This design was run with modified .lib files in place of the original ASAP7 PDK's. Gate delays, capacitances and power were changed (see the excerpt below), so these are not the results of the original ASAP7. The PDK's .lef, .gds and wire RC files are unchanged.

$ cat config.mk
export PLATFORM = asap7
export DESIGN_NAME = match_window_counter_flat
export DESIGN_NICKNAME = d
export VERILOG_FILES = /design/src/rtl/match_window_if.sv /design/src/rtl/match_window_counter.sv /design/src/flat_wrapper.sv
export SDC_FILE = /design/constraint.sdc
export NUM_CORES = 1
export LEC_CHECK = 0
export BC_NLDM_LIB_FILES = /design/modified/asap7sc7p5t_AO_RVT_FF_nldm_211120.lib /design/modified/asap7sc7p5t_INVBUF_RVT_FF_nldm_220122.lib /design/modified/asap7sc7p5t_OA_RVT_FF_nldm_211120.lib /design/modified/asap7sc7p5t_SIMPLE_RVT_FF_nldm_211120.lib /design/modified/asap7sc7p5t_SEQ_RVT_FF_nldm_220123.lib
export BUFFER_PORTS_ARGS = -buffer_cell BUFx4_ASAP7_75t_R
export CAP_MARGIN = 20
export CELL_PAD_IN_SITES_DETAIL_PLACEMENT = 0
export CELL_PAD_IN_SITES_GLOBAL_PLACEMENT = 2
export CORE_UTILIZATION = 35
export CORNER = BC
export DETAILED_ROUTE_END_ITERATION = 6
export PLACE_DENSITY_LB_ADDON = 0.05
export SYNTH_ARGS = -nofsm -noshare
export SYNTH_HDL_FRONTEND = slang
export SYNTH_SLANG_ARGS = --single-unit
$ cat constraint.sdc
# times in ps, capacitances in fF
create_clock -name clk -period 175 [get_ports clk]
set_clock_uncertainty 20 [all_clocks]
set_input_delay 26.25 -clock clk [delete_from_list [all_inputs] [get_ports clk]]
set_output_delay 26.25 -clock clk [all_outputs]
set_load 2 [all_outputs]
$ cat src/rtl/match_window_if.sv
// Result channel of match_window_counter: count, valid/ready handshake, overrun flag.
// Carries res_max as well when MATCH_WINDOW_MAX_EN is defined.
interface match_window_if #(
    parameter int unsigned CNT_W = 8
);
    logic [CNT_W-1:0] res_count;
    logic             res_valid;
    logic             res_ready;
    logic             res_overrun;
`ifdef MATCH_WINDOW_MAX_EN
    logic [CNT_W-1:0] res_max;
`endif

    modport master (
        input  res_ready,
        output res_count,
        output res_valid,
        output res_overrun
`ifdef MATCH_WINDOW_MAX_EN
        , output res_max
`endif
    );

    modport slave (
        output res_ready,
        input  res_count,
        input  res_valid,
        input  res_overrun
`ifdef MATCH_WINDOW_MAX_EN
        , input  res_max
`endif
    );
endinterface

$ cat src/rtl/match_window_counter.sv
// Counts detector match pulses over windows of WINDOW enabled cycles and hands each count out
// over valid/ready. Optional MATCH_WINDOW_MAX_EN adds a running maximum of accepted results.
module match_window_counter #(
    parameter int unsigned WINDOW = 16,
    parameter int unsigned CNT_W  = 8
) (
    input  logic              clk,
    input  logic              rst,
    input  logic              en,
    input  logic              sync_clr,
    input  logic              b_in,
    output logic              win_busy,
    match_window_if.master    res
);
    localparam int unsigned     CYC_W    = $clog2(WINDOW);
    localparam logic [CYC_W-1:0] LAST_CYC = CYC_W'(WINDOW - 1);

    if (WINDOW < 2 || WINDOW > 65535) begin : g_bad_window
        $error("match_window_counter: WINDOW must be in 2..65535");
    end

    typedef enum logic [0:0] {
        IDLE  = 1'b0,
        COUNT = 1'b1
    } state_t;

    state_t           state;
    state_t           state_next;
    logic [CYC_W-1:0] cyc_cnt;
    logic [CYC_W-1:0] cyc_next;
    logic [CNT_W-1:0] acc;
    logic [CNT_W-1:0] acc_next;
    logic [CNT_W-1:0] acc_sum;
    logic             win_end;
    logic             load;
    logic             drop;

    // Saturating add of one pulse; clamps at all-ones instead of wrapping.
    function automatic logic [CNT_W-1:0] sat_add(input logic [CNT_W-1:0] a, input logic b);
        logic [CNT_W:0] s;
        s = {1'b0, a} + (CNT_W+1)'(b);
        return s[CNT_W] ? {CNT_W{1'b1}} : s[CNT_W-1:0];
    endfunction

    always_ff @(posedge clk) begin
        if (rst) begin
            state <= IDLE;
        end else begin
            state <= state_next;
        end
    end

    // Window sequencing; sync_clr beats window end, so a cleared final cycle yields no result.
    always_comb begin
        state_next = state;
        cyc_next   = cyc_cnt;
        acc_next   = acc;
        win_end    = 1'b0;
        acc_sum    = sat_add(acc, b_in);
        if (sync_clr) begin
            state_next = IDLE;
            cyc_next   = '0;
            acc_next   = '0;
        end else begin
            case (state)
                IDLE: begin
                    if (en) begin
                        state_next = COUNT;
                        cyc_next   = CYC_W'(1);
                        acc_next   = CNT_W'(b_in);
                    end
                end
                COUNT: begin
                    if (en) begin
                        if (cyc_cnt == LAST_CYC) begin
                            win_end    = 1'b1;
                            state_next = IDLE;
                            cyc_next   = '0;
                            acc_next   = '0;
                        end else begin
                            cyc_next = cyc_cnt + CYC_W'(1);
                            acc_next = acc_sum;
                        end
                    end
                end
                default: begin
                    state_next = IDLE;
                    cyc_next   = '0;
                    acc_next   = '0;
                end
            endcase
        end
    end

    // A finished window loads if the slot is empty or being drained this edge; otherwise it is lost.
    assign load = win_end && (!res.res_valid || res.res_ready);
    assign drop = win_end && res.res_valid && !res.res_ready;

    always_ff @(posedge clk) begin
        if (rst) begin
            cyc_cnt         <= '0;
            acc             <= '0;
            win_busy        <= 1'b0;
            res.res_count   <= '0;
            res.res_valid   <= 1'b0;
            res.res_overrun <= 1'b0;
        end else begin
            cyc_cnt  <= cyc_next;
            acc      <= acc_next;
            win_busy <= (state_next == COUNT);
            if (load) begin
                res.res_count <= acc_sum;
                res.res_valid <= 1'b1;
            end else if (res.res_valid && res.res_ready) begin
                res.res_valid <= 1'b0;
            end
            if (drop) begin
                res.res_overrun <= 1'b1;
            end
        end
    end

`ifdef MATCH_WINDOW_MAX_EN
    // Running maximum over accepted results only.
    always_ff @(posedge clk) begin
        if (rst) begin
            res.res_max <= '0;
        end else if (load && (acc_sum > res.res_max)) begin
            res.res_max <= acc_sum;
        end
    end
`endif
endmodule

$ cat src/flat_wrapper.sv
// flat-port wrapper written by rule: the top's interface ports become plain ports
module match_window_counter_flat 
#(
    parameter int unsigned WINDOW = 16,
    parameter int unsigned CNT_W  = 8
)
  (clk, rst, en, sync_clr, b_in, win_busy, res_res_ready, res_res_count, res_res_valid, res_res_overrun);
  match_window_if #(.CNT_W(CNT_W)) res_i ();
  input  logic clk;
  input  logic rst;
  input  logic en;
  input  logic sync_clr;
  input  logic b_in;
  output logic win_busy;
  input wire logic [$bits(res_i.res_ready)-1:0] res_res_ready;
  output wire logic [$bits(res_i.res_count)-1:0] res_res_count;
  output wire logic [$bits(res_i.res_valid)-1:0] res_res_valid;
  output wire logic [$bits(res_i.res_overrun)-1:0] res_res_overrun;
  assign res_i.res_ready = res_res_ready;
  assign res_res_count = res_i.res_count;
  assign res_res_valid = res_i.res_valid;
  assign res_res_overrun = res_i.res_overrun;
  match_window_counter #(.WINDOW(WINDOW), .CNT_W(CNT_W)) u_core (.clk(clk), .rst(rst), .en(en), .sync_clr(sync_clr), .b_in(b_in), .win_busy(win_busy), .res(res_i));
endmodule
$ cat asap7_excerpts/config.mk
# Excerpt of asap7/config.mk
# A value set with ?= is a default, which the design's own settings replace.
export DONT_USE_CELLS          = *x1p*_ASAP7* *xp*_ASAP7*
export DONT_USE_CELLS          += SDF* ICG*
export MIN_ROUTING_LAYER       ?= M2
export MIN_CLK_ROUTING_LAYER   ?= M4
export MAX_ROUTING_LAYER       ?= M7
$ cat asap7_excerpts/tech.lef
# Excerpt of asap7/lef/asap7_tech_1x_201209.lef
LAYER M2
  TYPE ROUTING ;
  DIRECTION HORIZONTAL ;
  WIDTH 0.018 ;
  PITCH 0.045 0.036 ;
END M2
LAYER M3
  TYPE ROUTING ;
  DIRECTION VERTICAL ;
  PITCH 0.036 ;
  WIDTH 0.018 ;
END M3
LAYER M4
  TYPE ROUTING ;
  DIRECTION HORIZONTAL ;
  PITCH 0.048 ;
  WIDTH 0.024 ;
END M4
LAYER M5
  TYPE ROUTING ;
  DIRECTION VERTICAL ;
  PITCH 0.048 ;
  WIDTH 0.024 ;
END M5
LAYER M6
  TYPE ROUTING ;
  DIRECTION HORIZONTAL ;
  PITCH 0.064 ;
  WIDTH 0.032 ;
END M6
LAYER M7
  TYPE ROUTING ;
  DIRECTION VERTICAL ;
  PITCH 0.064 ;
  WIDTH 0.032 ;
  TYPE ROUTING ;
  DIRECTION VERTICAL ;
END M7
# Excerpt of asap7/lef/asap7sc7p5t_28_R_1x_220121a.lef
SITE asap7sc7p5t
  CLASS CORE ;
  SIZE 0.054 BY 0.270 ;
END asap7sc7p5t
$ cat asap7_excerpts/setRC.tcl
# Excerpt of asap7/setRC.tcl
# Resistance in kohm and capacitance in fF, per um of wire. Final timing uses extracted values instead.
set_layer_rc -layer M2 -resistance 4.62311E-02 -capacitance 1.84542E-01
set_layer_rc -layer M3 -resistance 3.63251E-02 -capacitance 1.53955E-01
set_layer_rc -layer M4 -resistance 2.03083E-02 -capacitance 1.89434E-01
set_layer_rc -layer M5 -resistance 1.93005E-02 -capacitance 1.71593E-01
set_layer_rc -layer M6 -resistance 1.18619E-02 -capacitance 1.76146E-01
set_layer_rc -layer M7 -resistance 1.25311E-02 -capacitance 1.47030E-01
set_wire_rc -signal -resistance 3.23151E-02 -capacitance 1.73323E-01
set_wire_rc -clock -resistance 5.13971E-02 -capacitance 1.44549E-01
$ cat asap7_excerpts/modified/cells.lib
/* modified .lib (not the original values) */
/* Excerpt of the modified library that the flow read. Cells: for some kinds of gate, the type with
   the most total area after synthesis of the first run. Some cells of the worst setup path after
   layout of the first run are included. Delay tables are given for some arcs of that path, cut to
   the rows and columns near its slews and loads. The other tables are samples, cut to their first
   index points. All files have the units and conditions of the first. Everything else is left out.
   */
/* /design/modified/asap7sc7p5t_AO_RVT_FF_nldm_211120.lib (modified) */
library (asap7sc7p5t_AO_RVT_FF_nldm_211120) {
  delay_model : table_lookup;
  capacitive_load_unit (1,ff);
  leakage_power_unit : "1pW";
  time_unit : "1ps";
  voltage_unit : "1V";
  input_threshold_pct_fall : 50;
  input_threshold_pct_rise : 50;
  nom_voltage : 0.77;
  output_threshold_pct_fall : 50;
  output_threshold_pct_rise : 50;
  slew_lower_threshold_pct_fall : 10;
  slew_lower_threshold_pct_rise : 10;
  slew_upper_threshold_pct_fall : 90;
  slew_upper_threshold_pct_rise : 90;
  lu_table_template (delay_template_7x7_x1) {
    variable_1 : input_net_transition;
    variable_2 : total_output_net_capacitance;
  }
  cell (AO32x1_ASAP7_75t_R) {
    area : 0.11664;
    leakage_power () {
      value : 117.521;
    }
    pin (Y) {
      direction : output;
      function : "(A1 * A2 * A3) + (B1 * B2)";
      timing () {
        related_pin : "A1";
        timing_sense : positive_unate;
        timing_type : combinational;
        cell_rise (delay_template_7x7_x1) {
          index_1 ("5, 10");
          index_2 ("0.72, 1.44, 2.88");
          values ( \
            "13.3298, 15.4571, 19.0808", \
            "14.4061, 16.5287, 20.1588" \
          );
        }
      }
    }
    pin (A1) {
      direction : input;
      capacitance : 0.533696;
    }
    pin (A2) {
      direction : input;
      capacitance : 0.450948;
    }
    pin (A3) {
      direction : input;
      capacitance : 0.49675;
    }
    pin (B1) {
      direction : input;
      capacitance : 0.466473;
    }
    pin (B2) {
      direction : input;
      capacitance : 0.425365;
    }
  }
}
/* /design/modified/asap7sc7p5t_INVBUF_RVT_FF_nldm_220122.lib (modified) */
library (asap7sc7p5t_INVBUF_RVT_FF_nldm_211120) {
  lu_table_template (delay_template_7x7_x1) {
    variable_1 : input_net_transition;
    variable_2 : total_output_net_capacitance;
  }
  cell (BUFx2_ASAP7_75t_R) {
    area : 0.0729;
    leakage_power () {
      value : 126.119;
    }
    pin (Y) {
      direction : output;
      function : "A";
    }
    pin (A) {
      direction : input;
      capacitance : 0.709762;
    }
  }
  cell (BUFx3_ASAP7_75t_R) {
    area : 0.08748;
    pin (Y) {
      direction : output;
      function : "A";
      timing () {
        related_pin : "A";
        timing_sense : positive_unate;
        timing_type : combinational;
        cell_rise (delay_template_7x7_x1) {
          index_1 ("10, 20");
          index_2 ("1.44, 2.88, 5.76, 11.52");
          values ( \
            "14.178, 15.9598, 19.0776, 24.8092", \
            "17.0915, 18.8946, 22.026, 27.7112" \
          );
        }
      }
    }
    pin (A) {
      direction : input;
      capacitance : 0.853021;
    }
  }
  cell (BUFx4_ASAP7_75t_R) {
    area : 0.10206;
    pin (Y) {
      direction : output;
      function : "A";
      timing () {
        related_pin : "A";
        timing_sense : positive_unate;
        timing_type : combinational;
        cell_rise (delay_template_7x7_x1) {
          index_1 ("5, 10, 20");
          index_2 ("2.88, 5.76");
          values ( \
            "19.3771, 22.2578", \
            "21.0523, 24.002", \
            "24.4182, 27.2749" \
          );
        }
      }
    }
    pin (A) {
      direction : input;
      capacitance : 0.715818;
    }
  }
  cell (INVx1_ASAP7_75t_R) {
    area : 0.04374;
    leakage_power () {
      value : 31.6377;
    }
    pin (Y) {
      direction : output;
      function : "!A";
      timing () {
        related_pin : "A";
        timing_sense : negative_unate;
        timing_type : combinational;
        cell_rise (delay_template_7x7_x1) {
          index_1 ("10, 20");
          index_2 ("1.44, 2.88");
          values ( \
            "6.75476, 9.69291", \
            "8.89704, 12.3772" \
          );
        }
      }
    }
    pin (A) {
      direction : input;
      capacitance : 0.663205;
    }
  }
}
/* /design/modified/asap7sc7p5t_OA_RVT_FF_nldm_211120.lib (modified) */
library (asap7sc7p5t_OA_RVT_FF_nldm_211120) {
  lu_table_template (delay_template_7x7_x1) {
    variable_1 : input_net_transition;
    variable_2 : total_output_net_capacitance;
  }
  power_lut_template (power_template_7x7_x1) {
    variable_1 : input_transition_time;
    variable_2 : total_output_net_capacitance;
  }
  cell (OA211x2_ASAP7_75t_R) {
    area : 0.11664;
    leakage_power () {
      value : 112.067;
    }
    pin (Y) {
      direction : output;
      function : "(A1 * B * C) + (A2 * B * C)";
      timing () {
        related_pin : "A1";
        timing_sense : positive_unate;
        timing_type : combinational;
        cell_rise (delay_template_7x7_x1) {
          index_1 ("5, 10, 20");
          index_2 ("1.44, 2.88");
          values ( \
            "12.3898, 14.2358", \
            "13.2984, 15.0832", \
            "15.0477, 16.8759" \
          );
        }
      }
      internal_power () {
        related_pin : "C";
        when : "(!A1 * A2 * B)";
        rise_power (power_template_7x7_x1) {
          index_1 ("5, 10");
          index_2 ("1.44, 2.88");
          values ( \
            "0.261221, 0.26805", \
            "0.258798, 0.265396" \
          );
        }
      }
    }
    pin (A1) {
      direction : input;
      capacitance : 0.524931;
    }
    pin (A2) {
      direction : input;
      capacitance : 0.553306;
    }
    pin (B) {
      direction : input;
      capacitance : 0.423906;
    }
    pin (C) {
      direction : input;
      capacitance : 0.433843;
    }
  }
}
/* /design/modified/asap7sc7p5t_SIMPLE_RVT_FF_nldm_211120.lib (modified) */
library (asap7sc7p5t_SIMPLE_RVT_FF_nldm_250407) {
  lu_table_template (delay_template_7x7) {
    variable_1 : input_net_transition;
    variable_2 : total_output_net_capacitance;
  }
  power_lut_template (power_template_7x7) {
    variable_1 : input_transition_time;
    variable_2 : total_output_net_capacitance;
  }
  cell (AND3x1_ASAP7_75t_R) {
    area : 0.08748;
    cell_leakage_power : 56.7444;
    leakage_power () {
      value : 56.7444;
    }
    pin (Y) {
      direction : output;
      function : "(A * B * C)";
      timing () {
        related_pin : "A";
        timing_sense : positive_unate;
        timing_type : combinational;
        cell_rise (delay_template_7x7) {
          index_1 ("5, 10, 20");
          index_2 ("0.72, 1.44");
          values ( \
            "15.2327, 17.7084", \
            "16.4471, 18.909", \
            "18.8543, 21.3291" \
          );
        }
      }
    }
    pin (A) {
      direction : input;
      capacitance : 0.757854;
    }
    pin (B) {
      direction : input;
      capacitance : 0.710439;
    }
    pin (C) {
      direction : input;
      capacitance : 0.748684;
    }
  }
  cell (NAND2x1_ASAP7_75t_R) {
    area : 0.08748;
    cell_leakage_power : 56.2276;
    leakage_power () {
      value : 56.2276;
    }
    pin (Y) {
      direction : output;
      function : "(!A) + (!B)";
      timing () {
        related_pin : "A";
        timing_sense : negative_unate;
        timing_type : combinational;
        cell_rise (delay_template_7x7) {
          index_1 ("5, 10");
          index_2 ("0.72, 1.44, 2.88");
          values ( \
            "7.21209, 9.0742, 12.6938", \
            "8.7364, 10.6096, 14.2539" \
          );
        }
      }
    }
    pin (A) {
      direction : input;
      capacitance : 1.40267;
    }
    pin (B) {
      direction : input;
      capacitance : 1.40471;
    }
  }
  cell (NOR2x1_ASAP7_75t_R) {
    area : 0.08748;
    cell_leakage_power : 31.6523;
    leakage_power () {
      value : 31.6523;
    }
    pin (Y) {
      direction : output;
      function : "(!A * !B)";
      timing () {
        related_pin : "A";
        timing_sense : negative_unate;
        timing_type : combinational;
        cell_rise (delay_template_7x7) {
          index_1 ("5, 10, 20");
          index_2 ("0.72, 1.44, 2.88");
          values ( \
            "5.62883, 7.19599, 10.2612", \
            "6.63989, 8.25707, 11.3376", \
            "7.94246, 9.87059, 13.2935" \
          );
        }
      }
      internal_power () {
        related_pin : "B";
        rise_power (power_template_7x7) {
          index_1 ("5, 10, 20");
          index_2 ("0.72, 1.44");
          values ( \
            "0.734299, 0.751269", \
            "0.715432, 0.729505", \
            "0.712098, 0.719238" \
          );
        }
      }
    }
    pin (A) {
      direction : input;
      capacitance : 1.1657;
    }
    pin (B) {
      direction : input;
      capacitance : 1.18148;
    }
  }
  cell (OR3x1_ASAP7_75t_R) {
    area : 0.08748;
    cell_leakage_power : 105.57;
    leakage_power () {
      value : 105.57;
    }
    pin (Y) {
      direction : output;
      function : "(A) + (B) + (C)";
      timing () {
        related_pin : "A";
        timing_sense : positive_unate;
        timing_type : combinational;
        cell_rise (delay_template_7x7) {
          index_1 ("5, 10, 20");
          index_2 ("0.72, 1.44, 2.88");
          values ( \
            "8.18813, 9.8942, 13.092", \
            "9.3416, 11.0498, 14.2537", \
            "10.9172, 12.65, 15.8977" \
          );
        }
      }
    }
    pin (A) {
      direction : input;
      capacitance : 0.862877;
    }
    pin (B) {
      direction : input;
      capacitance : 0.809407;
    }
    pin (C) {
      direction : input;
      capacitance : 0.853074;
    }
  }
  cell (XNOR2x2_ASAP7_75t_R) {
    area : 0.16038;
    cell_leakage_power : 138.929;
    leakage_power () {
      value : 138.929;
    }
    pin (Y) {
      direction : output;
      function : "(A * B) + (!A * !B)";
      timing () {
        related_pin : "A";
        timing_sense : non_unate;
        timing_type : combinational;
        cell_rise (delay_template_7x7) {
          index_1 ("5, 10");
          index_2 ("1.44, 2.88, 5.76");
          values ( \
            "17.4177, 19.3223, 22.7417", \
            "18.3882, 20.2973, 23.7134" \
          );
        }
      }
    }
    pin (A) {
      direction : input;
      capacitance : 1.37444;
    }
    pin (B) {
      direction : input;
      capacitance : 1.28821;
    }
  }
}
/* /design/modified/asap7sc7p5t_SEQ_RVT_FF_nldm_220123.lib (modified) */
library (asap7sc7p5t_SEQ_RVT_FF_nldm_220123) {
  lu_table_template (delay_template_7x7) {
    variable_1 : input_net_transition;
    variable_2 : total_output_net_capacitance;
  }
  power_lut_template (passive_power_template_7x1) {
    variable_1 : input_transition_time;
  }
  cell (DFFHQNx1_ASAP7_75t_R) {
    area : 0.2916;
    leakage_power () {
      value : 182.345;
    }
    pin (QN) {
      direction : output;
      function : "IQN";
    }
    pin (CLK) {
      direction : input;
      capacitance : 0.51679;
      internal_power () {
        when : "(!D * !QN)";
        fall_power (passive_power_template_7x1) {
          index_1 ("5, 10");
          values ( \
            "1.03651, 1.02815" \
          );
        }
      }
    }
    pin (D) {
      direction : input;
      capacitance : 0.615136;
    }
    ff (IQN,IQNN) {
      clocked_on : "CLK";
      next_state : "!D";
    }
  }
  cell (DFFHQNx2_ASAP7_75t_R) {
    area : 0.30618;
    pin (QN) {
      direction : output;
      function : "IQN";
      timing () {
        related_pin : "CLK";
        timing_sense : non_unate;
        timing_type : rising_edge;
        cell_fall (delay_template_7x7) {
          index_1 ("20, 40");
          index_2 ("1.44, 2.88, 5.76");
          values ( \
            "29.606, 32.3414, 36.712", \
            "32.2559, 34.9892, 39.3571" \
          );
        }
      }
    }
    pin (CLK) {
      direction : input;
      capacitance : 0.516739;
    }
    pin (D) {
      direction : input;
      capacitance : 0.615337;
    }
    ff (IQN,IQNN) {
      clocked_on : "CLK";
      next_state : "!D";
    }
  }
}
Results with the modified .lib:
* The excerpt's cells in the synthesized netlist of the first run
Instances and area:
- DFFHQNx1 | count 23, area 6.707 sq um
- NOR2x1 | count 13, area 1.137 sq um
- OA211x2 | count 9, area 1.050 sq um
- NAND2x1 | count 10, area 0.875 sq um
- INVx1 | count 19, area 0.831 sq um
- AO32x1 | count 6, area 0.700 sq um
- XNOR2x2 | count 4, area 0.642 sq um
- AND3x1 | count 7, area 0.612 sq um
- OR3x1 | count 6, area 0.525 sq um
- BUFx2 | count 4, area 0.292 sq um
- BUFx3 | count 1, area 0.087 sq um
- types not in the excerpt (22) | count 45, area 5.147 sq um
- all cells | count 147, area 18.604 sq um

* Cell delays on the worst setup path of the routed design of the first run
Loads are pin plus wire capacitance. Wire resistance can move a delay away from a plain table lookup.
Start of the path: kind flip-flop to output port, clock arrival at the launching flip-flop 39.6 ps
Arcs:
- DFFHQNx2 | arc CLK->QN, transitions rise->fall, input wire delay 0.0 ps, input transition 32.2 ps, fanout 3, load 3.19 fF, cell delay 34.3 ps, output arrival 73.8 ps
- INVx1 | arc A->Y, transitions fall->rise, input wire delay 0.5 ps, input transition 14.9 ps, fanout 2, load 1.74 fF, cell delay 8.4 ps, output arrival 82.8 ps
- BUFx3 | arc A->Y, transitions rise->rise, input wire delay 0.1 ps, input transition 11.0 ps, fanout 4, load 4.53 fF, cell delay 17.9 ps, output arrival 100.7 ps
- BUFx4 | arc A->Y, transitions rise->rise, input wire delay 0.5 ps, input transition 13.8 ps, fanout 1, load 2.19 fF, cell delay 21.6 ps, output arrival 122.8 ps
End of the path: arrival 122.9 ps, data required time 128.8 ps, slack 5.8 ps

Results with the modified .lib:
==> results of run 1 <==
[power breakdown]
part / switching (µW) / internal [µW] / total [µW]
sequential: 1.85 / 281 / 283
combinational: 18.5 / 15.9 / 34.4
clock: 63.2 / 26.8 / 90.0
[sequential cells by signal, indices dropped and copies added (netlist names)]
register                flops
u_core.res.res_valid        1
u_core.res.res_count        8
u_core.cyc_cnt              4
u_core.acc                  8
u_core.win_busy             1
u_core.res.res_overrun      1
[layout by cell type (no fill, tap or decap)]
| cell type | instances |
|---|---|
| AND4x1 | 2 |
| BUFx6f | 1 |
| BUFx2 | 8 |
| AOI21x1 | 2 |
| OA211x2 | 9 |
| NOR2x1 | 13 |
| OR5x1 | 1 |
| AO22x1 | 1 |
| NAND2x1 | 10 |
| AND2x2 | 4 |
| INVx3 | 1 |
| OR3x1 | 6 |
| AND3x1 | 7 |
| OA31x2 | 1 |
| OAI22x1 | 1 |
| OR2x4 | 1 |
| OR2x2 | 5 |
| NOR2x2 | 1 |
| OAI21x1 | 5 |
| DFFHQNx2 | 1 |
| XOR2x2 | 1 |
| AO21x1 | 3 |
| AO32x2 | 2 |
| OR4x1 | 3 |
| OA21x2 | 6 |
| INVx1 | 20 |
| NAND3x1 | 1 |
| AO32x1 | 6 |
| DFFHQNx1 | 22 |
| BUFx4 | 16 |
| OR4x2 | 1 |
| OR3x4 | 1 |
| BUFx3 | 6 |
| AO31x2 | 1 |
| XNOR2x2 | 4 |
[kinds of logic after synthesis]
family | synth area share
simple gates | 0.281
compound gates | 0.238
buf+inv | 0.0768
flops | 0.361
xor+xnor | 0.0431
[Yosys cell counts (2+ instances only)]
cell type  instances  area [µm²]
BUFx2              4       0.292
NOR2x1            13        1.14
AO21x1             3       0.262
OR3x1              6       0.525
OAI21x1            5       0.583
OR4x1              3       0.306
OR2x2              5       0.437
AO32x1             6       0.700
AND2x2             4       0.350
XNOR2x2            4       0.642
AOI21x1            2       0.233
NAND2x1           10       0.875
DFFHQNx1          23        6.71
OA21x2             6       0.612
OA211x2            9        1.05
INVx1             19       0.831
AND3x1             7       0.612
AO32x2             2       0.262
AND4x1             2       0.204
[critical path, stage by stage, from the launching register on]
cell,delay [ps]
DFFHQNx2,34
INVx1,8
BUFx3,18
BUFx4,22
[layer usage]
layer | GRT usage | part of all wire | up-vias
M7 | 0 | 0 | -
M6 | 0 | 0 | 0
M5 | 0.0132 | 0.021 | 0
M4 | 0.0159 | 0.063 | 10
M3 | 0.0919 | 0.46 | 58
M2 | 0.116 | 0.46 | 742
M1 | - | - | 562
[through the flow]
stage / setup slack, ps / hold slack (ps)
floorplan: 13.7 / 3.73
global placement: 7.18 / 4.34
detailed placement: 6.56 / 5.01
CTS: 6.34 / 0.381
global route: 2.12 / 2.26
finish: 5.81 / 3.02
[worst paths after layout]
path / startpoint / end / cells after the start / slack, ps
worst max register to register: u_core.cyc_cnt[0] / u_core.res.res_count[4] / 5 / 10
worst min-delay path: res_res_ready / u_core.res.res_valid / 4 / 3
worst max-delay path: u_core.win_busy / win_busy / 3 / 6
worst min register to register: u_core.res.res_overrun / u_core.res.res_overrun / 1 / 6
[cell type report]
class	count	area (µm²)
clock buffer	3	0.219
clock inverter	1	0.0437
fill	287	28.3
inverter	20	0.904
multi-input combinational	98	10.5
sequential	23	6.72
tap	52	1.52
timing repair buffer	28	2.67
[timing repair]
action                                  in CTS  in global routing
endpoints found under the setup margin       1                  0
resized for setup                            1                  0
hold buffers                                 4                  1
endpoints found under the hold margin        5                  1
setup buffers                                1                  0
==> results.tsv, run 1 <==
stage	metric	value	unit
setup_path	maximum fanout along the worst path	4	
clocking	CTS Buf Count	3	
clocking	CTS tree	built	
global_route	largest net degree at the start of global routing	14	
floorplanning	die height	9.29	µm
clocking	CTS sink count	23	
synth	Net Count, Synth	153	
sta	f_max	5910	MHz
power_and_ir_drop	Max IR drop VDD	4190	µV
sta	slew of the pin with the lowest slew margin	50.7	ps
routing	via count	1372	
sta	Min Clock Period, post-route	169	ps
synth	Syn Std Cell Area	18.6	µm²
floorplanning	Initial Util	0.366	
cells_and_area	area grow syn2layout	21.2	%
floorplanning	Core Region	50.8	µm²
cells_and_area	fin cells	225	
clocking	worst skew pair latency	40	ps
floorplanning	I/O pins	17	
hold_path	worst hold path class	input pin to flip-flop	
clocking	clock buffer depth	2	
sta	Rel. slew slack	0.842	
sta	endpoints failing setup	0	
synth	average size of a mapped cell	0.127	µm²
sta	final hold vios	0	
synth	Primary FF master, synth	DFFHQNx1	
synth	register area share after synthesis	0.361	
cells_and_area	final net count	180	
synth	synth unique cells	33	
global_route	GRT Util Overall	0.0487	
clocking	Reg clk slew, reported paths	32	ps
routing	drt total wl	334	µm
routing	Routed WL per cell	1.48	µm
routing	Routed Antenna Nets	0	
placed_design	placed cells	216	
power_and_ir_drop	PwrDens	18100	nW/µm²
power_and_ir_drop	Power, Total	408	µW
synth	FFs w/ async S/R, synth	0	
setup_path	Worst Path Required	129	ps
floorplanning	Site Rows	26	
cells_and_area	ANT cells	0	
routing	drt pass-1 iters	2	
synth	Syn Inst Count	147	
cells_and_area	Post-Layout Inst Area	22.5	µm²
status	status	completed	
placed_design	number of I/O port buffers	16	
synth	Yosys reg bits	23	
flow_run	max cap viols	0	
cells_and_area	ratio of cells with drive above 1 in the final layout	0.405	
clocking	Root Buffer	BUFx2	
global_route	first-pass GRT wire length	550	µm
setup_path	CP endpoint kind	output port	
setup_path	crit start category	flip-flop	
sta	RSZ-0062 raised after global routing	false	
routing	vias per inst	6.10	
sta	fin crit share	0.967	
synth	Ys Warns	1	
sta	Final TNS setup	0	ps
routing	wl on M2	152	µm
setup_path	kind of critical path	flip-flop to output port	
floorplanning	die width	9.29	µm
placed_design	Area after DPL	21.9	µm²
global_route	vias in the first global route	1252	
routing	violation count after the first detailed-route iteration	18	
sta	Final Max Tran Viols	0	
floorplanning	die area	86.3	µm²
routing	DRC viols	0	
placed_design	RePlAce Congestion	0.521	
routing	M4 routed WL	21	µm
global_route	global route overflow	0	
clocking	CTS HTree Levels	1	
routing	wire length on M3	152	µm
placed_design	Final HPWL DP	257	µm
setup_path	Worst EP arrival	123	ps
power_and_ir_drop	Leak	0.0174	µW
cells_and_area	post-layout util	0.444	
No activity file was read; power rests on OpenSTA's default activity.
==> run 2: changes to the inputs <==
==> constraint.sdc (replaced) <==
# times in ps, capacitances in fF
create_clock -name clk -period 190 [get_ports clk]
set_clock_uncertainty 20 [all_clocks]
set_input_delay 28.5 -clock clk [delete_from_list [all_inputs] [get_ports clk]]
set_output_delay 28.5 -clock clk [all_outputs]
set_load 2 [all_outputs]
Results with the modified .lib:
==> run 2 against run 1 <==
Effect of this change:
- non-clock buffer count decreased by 4
- global-route usage rose by 0.057 points
- sequential share of layout area increased by 0.48 points
- hold slack improved by 0.13 ps
- highest routed layer unchanged
==> results.tsv, run 2 (synthesis gave the netlist of run 1 again) <==
stage	metric	value	unit
sta	Final TNS setup	0	ps
clocking	Root Buffer	BUFx2	
global_route	GRT Util Overall	0.0493	
routing	wl on M2	154	µm
sta	Hold WS	3.15	ps
sta	Rel. slew slack	0.753	
clocking	clock buffer depth	2	
hold_path	worst hold path class	input pin to flip-flop	
setup_path	Crit path max-delay family	buffers and inverters	
setup_path	maximum fanout along the worst path	5	
sta	f_max	5530	MHz
sta	final hold vios	0	
floorplanning	I/O pins	17	
routing	drt total wl	332	µm
clocking	worst skew pair latency	40	ps
sta	Final Max Tran Viols	0	
power_and_ir_drop	Comb power frac	0.081	
routing	DRC viols	0	
placed_design	number of I/O port buffers	16	
placed_design	RePlAce Congestion	0.519	
setup_path	FF-to-FF path depth	4	
cells_and_area	ANT cells	0	
power_and_ir_drop	sw frac	0.203	
clocking	CTS sink count	23	
global_route	global route overflow	0	
floorplanning	die height	9.29	µm
setup_path	Slowest-stage cell, CP	DFFHQNx1	
setup_path	reg2reg end	u_core.res.res_count[1]	
routing	M4 routed WL	15	µm
routing	violation count after the first detailed-route iteration	19	
flow_run	max cap viols	0	
global_route	first-pass GRT wire length	558	µm
routing	Routed WL per cell	1.50	µm
setup_path	kind of critical path	flip-flop to output port	
floorplanning	Site Rows	26	
hold_path	hold path cells	4	
global_route	vias in the first global route	1270	
power_and_ir_drop	cell-internal power	297	µW
setup_path	Worst Path Required	142	ps
power_and_ir_drop	clock power share	0.221	
clocking	CTS tree	built	
routing	drt pass-1 iters	3	
setup_path	Worst EP arrival	132	ps
setup_path	Worst R2R Setup Slack	11	ps
global_route	largest net degree at the start of global routing	14	
floorplanning	Initial Util	0.366	
clocking	Reg clk slew, reported paths	32	ps
setup_path	crit start category	flip-flop	
setup_path	CP Buf/Inv Count	3	
clocking	CTS HTree Levels	1	
routing	Routed Antenna Nets	0	
power_and_ir_drop	Max IR drop VDD	3610	µV
routing	vias per inst	5.81	
sta	RSZ-0062 raised after global routing	false	
sta	slew of the pin with the lowest slew margin	78.9	ps
floorplanning	die width	9.29	µm
power_and_ir_drop	PwrDens	16800	nW/µm²
routing	via count	1285	
power_and_ir_drop	sequential power share	0.699	
setup_path	CP endpoint kind	output port	
cells_and_area	most frequent cells in the layout	DFFHQNx1 (23), INVx1 (20), BUFx4 (16)	
sta	Min Clock Period, post-route	181	ps
power_and_ir_drop	Sw Pwr	75.8	µW
floorplanning	die area	86.3	µm²
cells_and_area	commonest non-fill, non-tap cell in the layout	DFFHQNx1	
cells_and_area	final net count	176	
placed_design	Final HPWL DP	253	µm
setup_path	CP Cell Sequence	BUFx3 > INVx1 > BUFx4	
setup_path	CP max stage delay	29	ps
floorplanning	Core Region	50.8	µm²
clocking	post-cts sizing count	0	
hold_path	WHS Endpoint	u_core.res.res_overrun	
sta	fin crit share	0.951	
cells_and_area	area grow syn2layout	19.0	%
sta	endpoints failing setup	0	
cells_and_area	biggest regs	u_core.acc (8), u_core.res.res_count (8), u_core.cyc_cnt (4)	
hold_path	Hold Startpoint	sync_clr	
power_and_ir_drop	Power, Total	373	µW
setup_path	r2r startpoint	u_core.cyc_cnt[0]	
routing	wire length on M3	154	µm
status	status	completed	
power_and_ir_drop	Leak	0.0166	µW
cells_and_area	ratio of cells with drive above 1 in the final layout	0.385	
clocking	CTS Buf Count	3	
==> run 2: what timing repair did <==
| action | CTS | global route |
|---|---|---|
| setup buffers | 0 | 0 |
| hold endpoints to repair | 7 | 0 |
| hold buffers | 4 | 0 |
==> run 2: worst max-delay path by stage <==
| stage | startpoint | cells after the start | end |
|---|---|---|---|
| after detailed placement | sync_clr | 5 | u_core.res.res_count[1] |
| after global routing | u_core.win_busy | 3 | win_busy |
| final | u_core.win_busy | 3 | win_busy |
| after CTS | u_core.win_busy | 3 | win_busy |
| after floorplan | en | 6 | u_core.res.res_count[6] |
| after global placement | sync_clr | 5 | u_core.res.res_count[4] |
==> run 2: cell type report <==
class | instances | area (µm²)
Fill cell | 273 | 28.7
Multi-Input combinational cell | 98 | 10.5
Sequential cell | 23 | 6.71
Timing Repair Buffer | 24 | 2.27
Tap cell | 52 | 1.52
Inverter | 20 | 0.904
Clock buffer | 3 | 0.219
Clock inverter | 1 | 0.0437
==> run 2: per-stage QoR <==
stage	utilization	std cells	worst slack (ps)	cell area, µm²
floorplan	-	147	28.6	18.6
global placement	0.425	213	5.74	21.6
detailed placement	0.425	213	5.04	21.6
CTS	0.436	221	9.59	22.1
global route	0.436	221	5.48	22.1
finish	0.436	221	9.33	22.1
==> run 2: metal layers <==
layer | vias up | global-route usage | share of wire
M4 | 9 | 0.0145 | 0.045
M1 | 554 | - | -
M5 | 0 | 0.0152 | 0.024
M3 | 31 | 0.0923 | 0.46
M7 | - | 0 | 0
M6 | 0 | 0 | 0
M2 | 691 | 0.118 | 0.46
==> run 2: power by group through the flow <==
stage                     logic (µW)  registers [µW]  clock network (µW)
after floorplan                 20.2             271                   0
after global placement          28.1             271                   0
after detailed placement        28.1             271                   0
after CTS                       30.2             261                83.6
after global routing            31.3             261                88.0
final                           30.0             261                82.3
==> run 2: tightest hold or removal path, delay by kind of cell <==
family,cells,cell delay [ps]
buffers and inverters,1,16
AOI/OAI and AO/OA,1,5
and+or+nand+nor,2,22
==> run 3: changes to the inputs <==
--- a/config.mk
+++ b/config.mk
@@ -8,12 +8,12 @@
 export BC_NLDM_LIB_FILES = /design/modified/asap7sc7p5t_AO_RVT_FF_nldm_211120.lib /design/modified/asap7sc7p5t_INVBUF_RVT_FF_nldm_220122.lib /design/modified/asap7sc7p5t_OA_RVT_FF_nldm_211120.lib /design/modified/asap7sc7p5t_SIMPLE_RVT_FF_nldm_211120.lib /design/modified/asap7sc7p5t_SEQ_RVT_FF_nldm_220123.lib
 export BUFFER_PORTS_ARGS = -buffer_cell BUFx4_ASAP7_75t_R
 export CAP_MARGIN = 20
-export CELL_PAD_IN_SITES_DETAIL_PLACEMENT = 0
+export CELL_PAD_IN_SITES_DETAIL_PLACEMENT = 1
 export CELL_PAD_IN_SITES_GLOBAL_PLACEMENT = 2
 export CORE_UTILIZATION = 35
 export CORNER = BC
 export DETAILED_ROUTE_END_ITERATION = 6
-export PLACE_DENSITY_LB_ADDON = 0.05
+export PLACE_DENSITY = 0.87
 export SYNTH_ARGS = -nofsm -noshare
 export SYNTH_HDL_FRONTEND = slang
 export SYNTH_SLANG_ARGS = --single-unit
Results with the modified .lib:
==> run 3 against run 2 <==
Effect of this change:
- wire length grew 7.8%
- first-iteration DRC count shrank 21%
- clock power grew 28%
- sequential power is essentially flat
- count of clock-buffer cells in the layout grew 1
- power grew 6.3%
- global-route usage grew 0.50 points
==> results.tsv, run 3 (synthesis gave the netlist of run 1 again) <==
stage	metric	value	unit
routing	vias per inst	6.09	
floorplanning	I/O pins	17	
clocking	worst skew pair latency	41	ps
floorplanning	Site Rows	26	
cells_and_area	biggest regs	u_core.acc (8), u_core.res.res_count (8), u_core.cyc_cnt (4)	
clocking	Root Buffer	BUFx2	
routing	Routed Antenna Nets	0	
setup_path	CP endpoint kind	output port	
placed_design	RePlAce Congestion	0.523	
clocking	post-cts sizing count	0	
clocking	CTS Buf Count	3	
routing	drt pass-1 iters	2	
cells_and_area	ratio of cells with drive above 1 in the final layout	0.391	
setup_path	r2r startpoint	u_core.cyc_cnt[0]	
clocking	CTS sink count	23	
clocking	hold_buf cts	4	
sta	Min Clock Period, post-route	181	ps
power_and_ir_drop	Leak	0.0169	µW
routing	violation count after the first detailed-route iteration	15	
global_route	global route overflow	0	
placed_design	number of I/O port buffers	16	
sta	Final Max Tran Viols	0	
sta	fin crit share	0.951	
sta	endpoints failing setup	0	
clocking	CTS tree	built	
cells_and_area	commonest non-fill, non-tap cell in the layout	DFFHQNx1	
floorplanning	die width	9.29	µm
routing	Routed WL per cell	1.62	µm
setup_path	crit start category	flip-flop	
cells_and_area	post-layout util	0.439	
global_route	largest net degree at the start of global routing	14	
setup_path	Worst R2R Setup Slack	11	ps
sta	Final TNS setup	0	ps
clocking	Reg clk slew, reported paths	33	ps
routing	DRC viols	0	
cells_and_area	most frequent cells in the layout	DFFHQNx1 (23), INVx1 (19), BUFx4 (16)	
sta	final hold vios	0	
clocking	CTS HTree Levels	1	
placed_design	Final HPWL DP	282	µm
sta	slew of the pin with the lowest slew margin	79.2	ps
floorplanning	die height	9.29	µm
hold_path	worst hold path class	input pin to flip-flop	
power_and_ir_drop	Power, Total	396	µW
power_and_ir_drop	Max IR drop VDD	3140	µV
setup_path	Worst EP arrival	132	ps
setup_path	Critical path destination	win_busy	
sta	f_max	5540	MHz
floorplanning	Core Region	50.8	µm²
floorplanning	Initial Util	0.366	
cells_and_area	final net count	176	
cells_and_area	ANT cells	0	
clocking	setup repair bufs after CTS	0	
setup_path	kind of critical path	flip-flop to output port	
floorplanning	die area	86.3	µm²
setup_path	critical path startpoint	u_core.win_busy	
routing	via count	1346	
flow_run	max cap viols	0	
sta	RSZ-0062 raised after global routing	false	
setup_path	reg2reg end	u_core.res.res_count[3]	
global_route	vias in the first global route	1378	
setup_path	FF-to-FF path depth	4	
setup_path	maximum fanout along the worst path	5	
global_route	first-pass GRT wire length	607	µm
global_route	GRT Util Overall	0.0543	
status	status	completed	
clocking	clock buffer depth	2	
routing	drt total wl	358	µm
cells_and_area	area grow syn2layout	19.8	%
power_and_ir_drop	PwrDens	17800	nW/µm²
setup_path	Worst Path Required	142	ps
sta	Rel. slew slack	0.753	
## run 3: cell types whose count changed in the layout (fill, tap and decap cells not counted), sizes merged
cell  delta
BUF      +1
INV      -1
## run 3: power breakdown
group / switching (µW) / internal [µW] / leakage, µW / total, µW
clock: 61.4 / 43.6 / 0.000378 / 105
sequential: 1.55 / 259 / 0.00459 / 261
combinational: 17.0 / 13.7 / 0.0119 / 30.8
total: 80.0 / 317 / 0.0169 / 396
## run 3: through the flow
step / hold slack, ps / setup WS [ps] / cells / cell area [µm²]
6_report: 1.88 / 9.40 / 221 / 22.3
3_3_place_gp: 4.38 / 7.58 / 213 / 21.6
2_1_floorplan: 3.73 / 28.6 / 147 / 18.6
4_1_cts: 1.19 / 8.27 / 221 / 22.3
3_5_place_dp: 4.52 / 5.10 / 213 / 21.6
5_1_grt: 1.04 / 4.69 / 221 / 22.3
## run 3: how the worst min path moves through the flow
| stage | slack, ps | cells after the start | start | endpoint |
|---|---|---|---|---|
| floorplan | 4 | 1 | u_core.res.res_overrun | u_core.res.res_overrun |
| global placement | 4 | 1 | u_core.res.res_overrun | u_core.res.res_overrun |
| detailed placement | 5 | 1 | u_core.res.res_overrun | u_core.res.res_overrun |
| CTS | 1 | 4 | sync_clr | u_core.res.res_overrun |
| global route | 1 | 4 | sync_clr | u_core.res.res_overrun |
| finish | 2 | 4 | sync_clr | u_core.res.res_overrun |
## run 3: area by class of cell
cell class / count / area [µm²]
fillers: 340 / 28.5
multi-input cells: 98 / 10.5
flip-flops and latches: 23 / 6.71
repair buffers: 24 / 2.33
well taps: 52 / 1.52
inverters: 20 / 0.904
clock buffers: 4 / 0.365
## run 3: critical path, stage by stage, from the launching register on
cell and delay [ps]:
DFFHQNx1 30, BUFx3 20, INVx1 15, BUFx4 26
## run 3: metal layers
metal / part of all wire / global-route usage / vias up / wire (µm)
M6: 0 / 0 / 0 / 0
M1: - / - / 554 / -
M7: 0 / 0 / - / 0
M5: 0.020 / 0.0108 / 0 / 7
M3: 0.54 / 0.125 / 41 / 192
M4: 0.053 / 0.0202 / 11 / 19
M2: 0.39 / 0.104 / 740 / 138
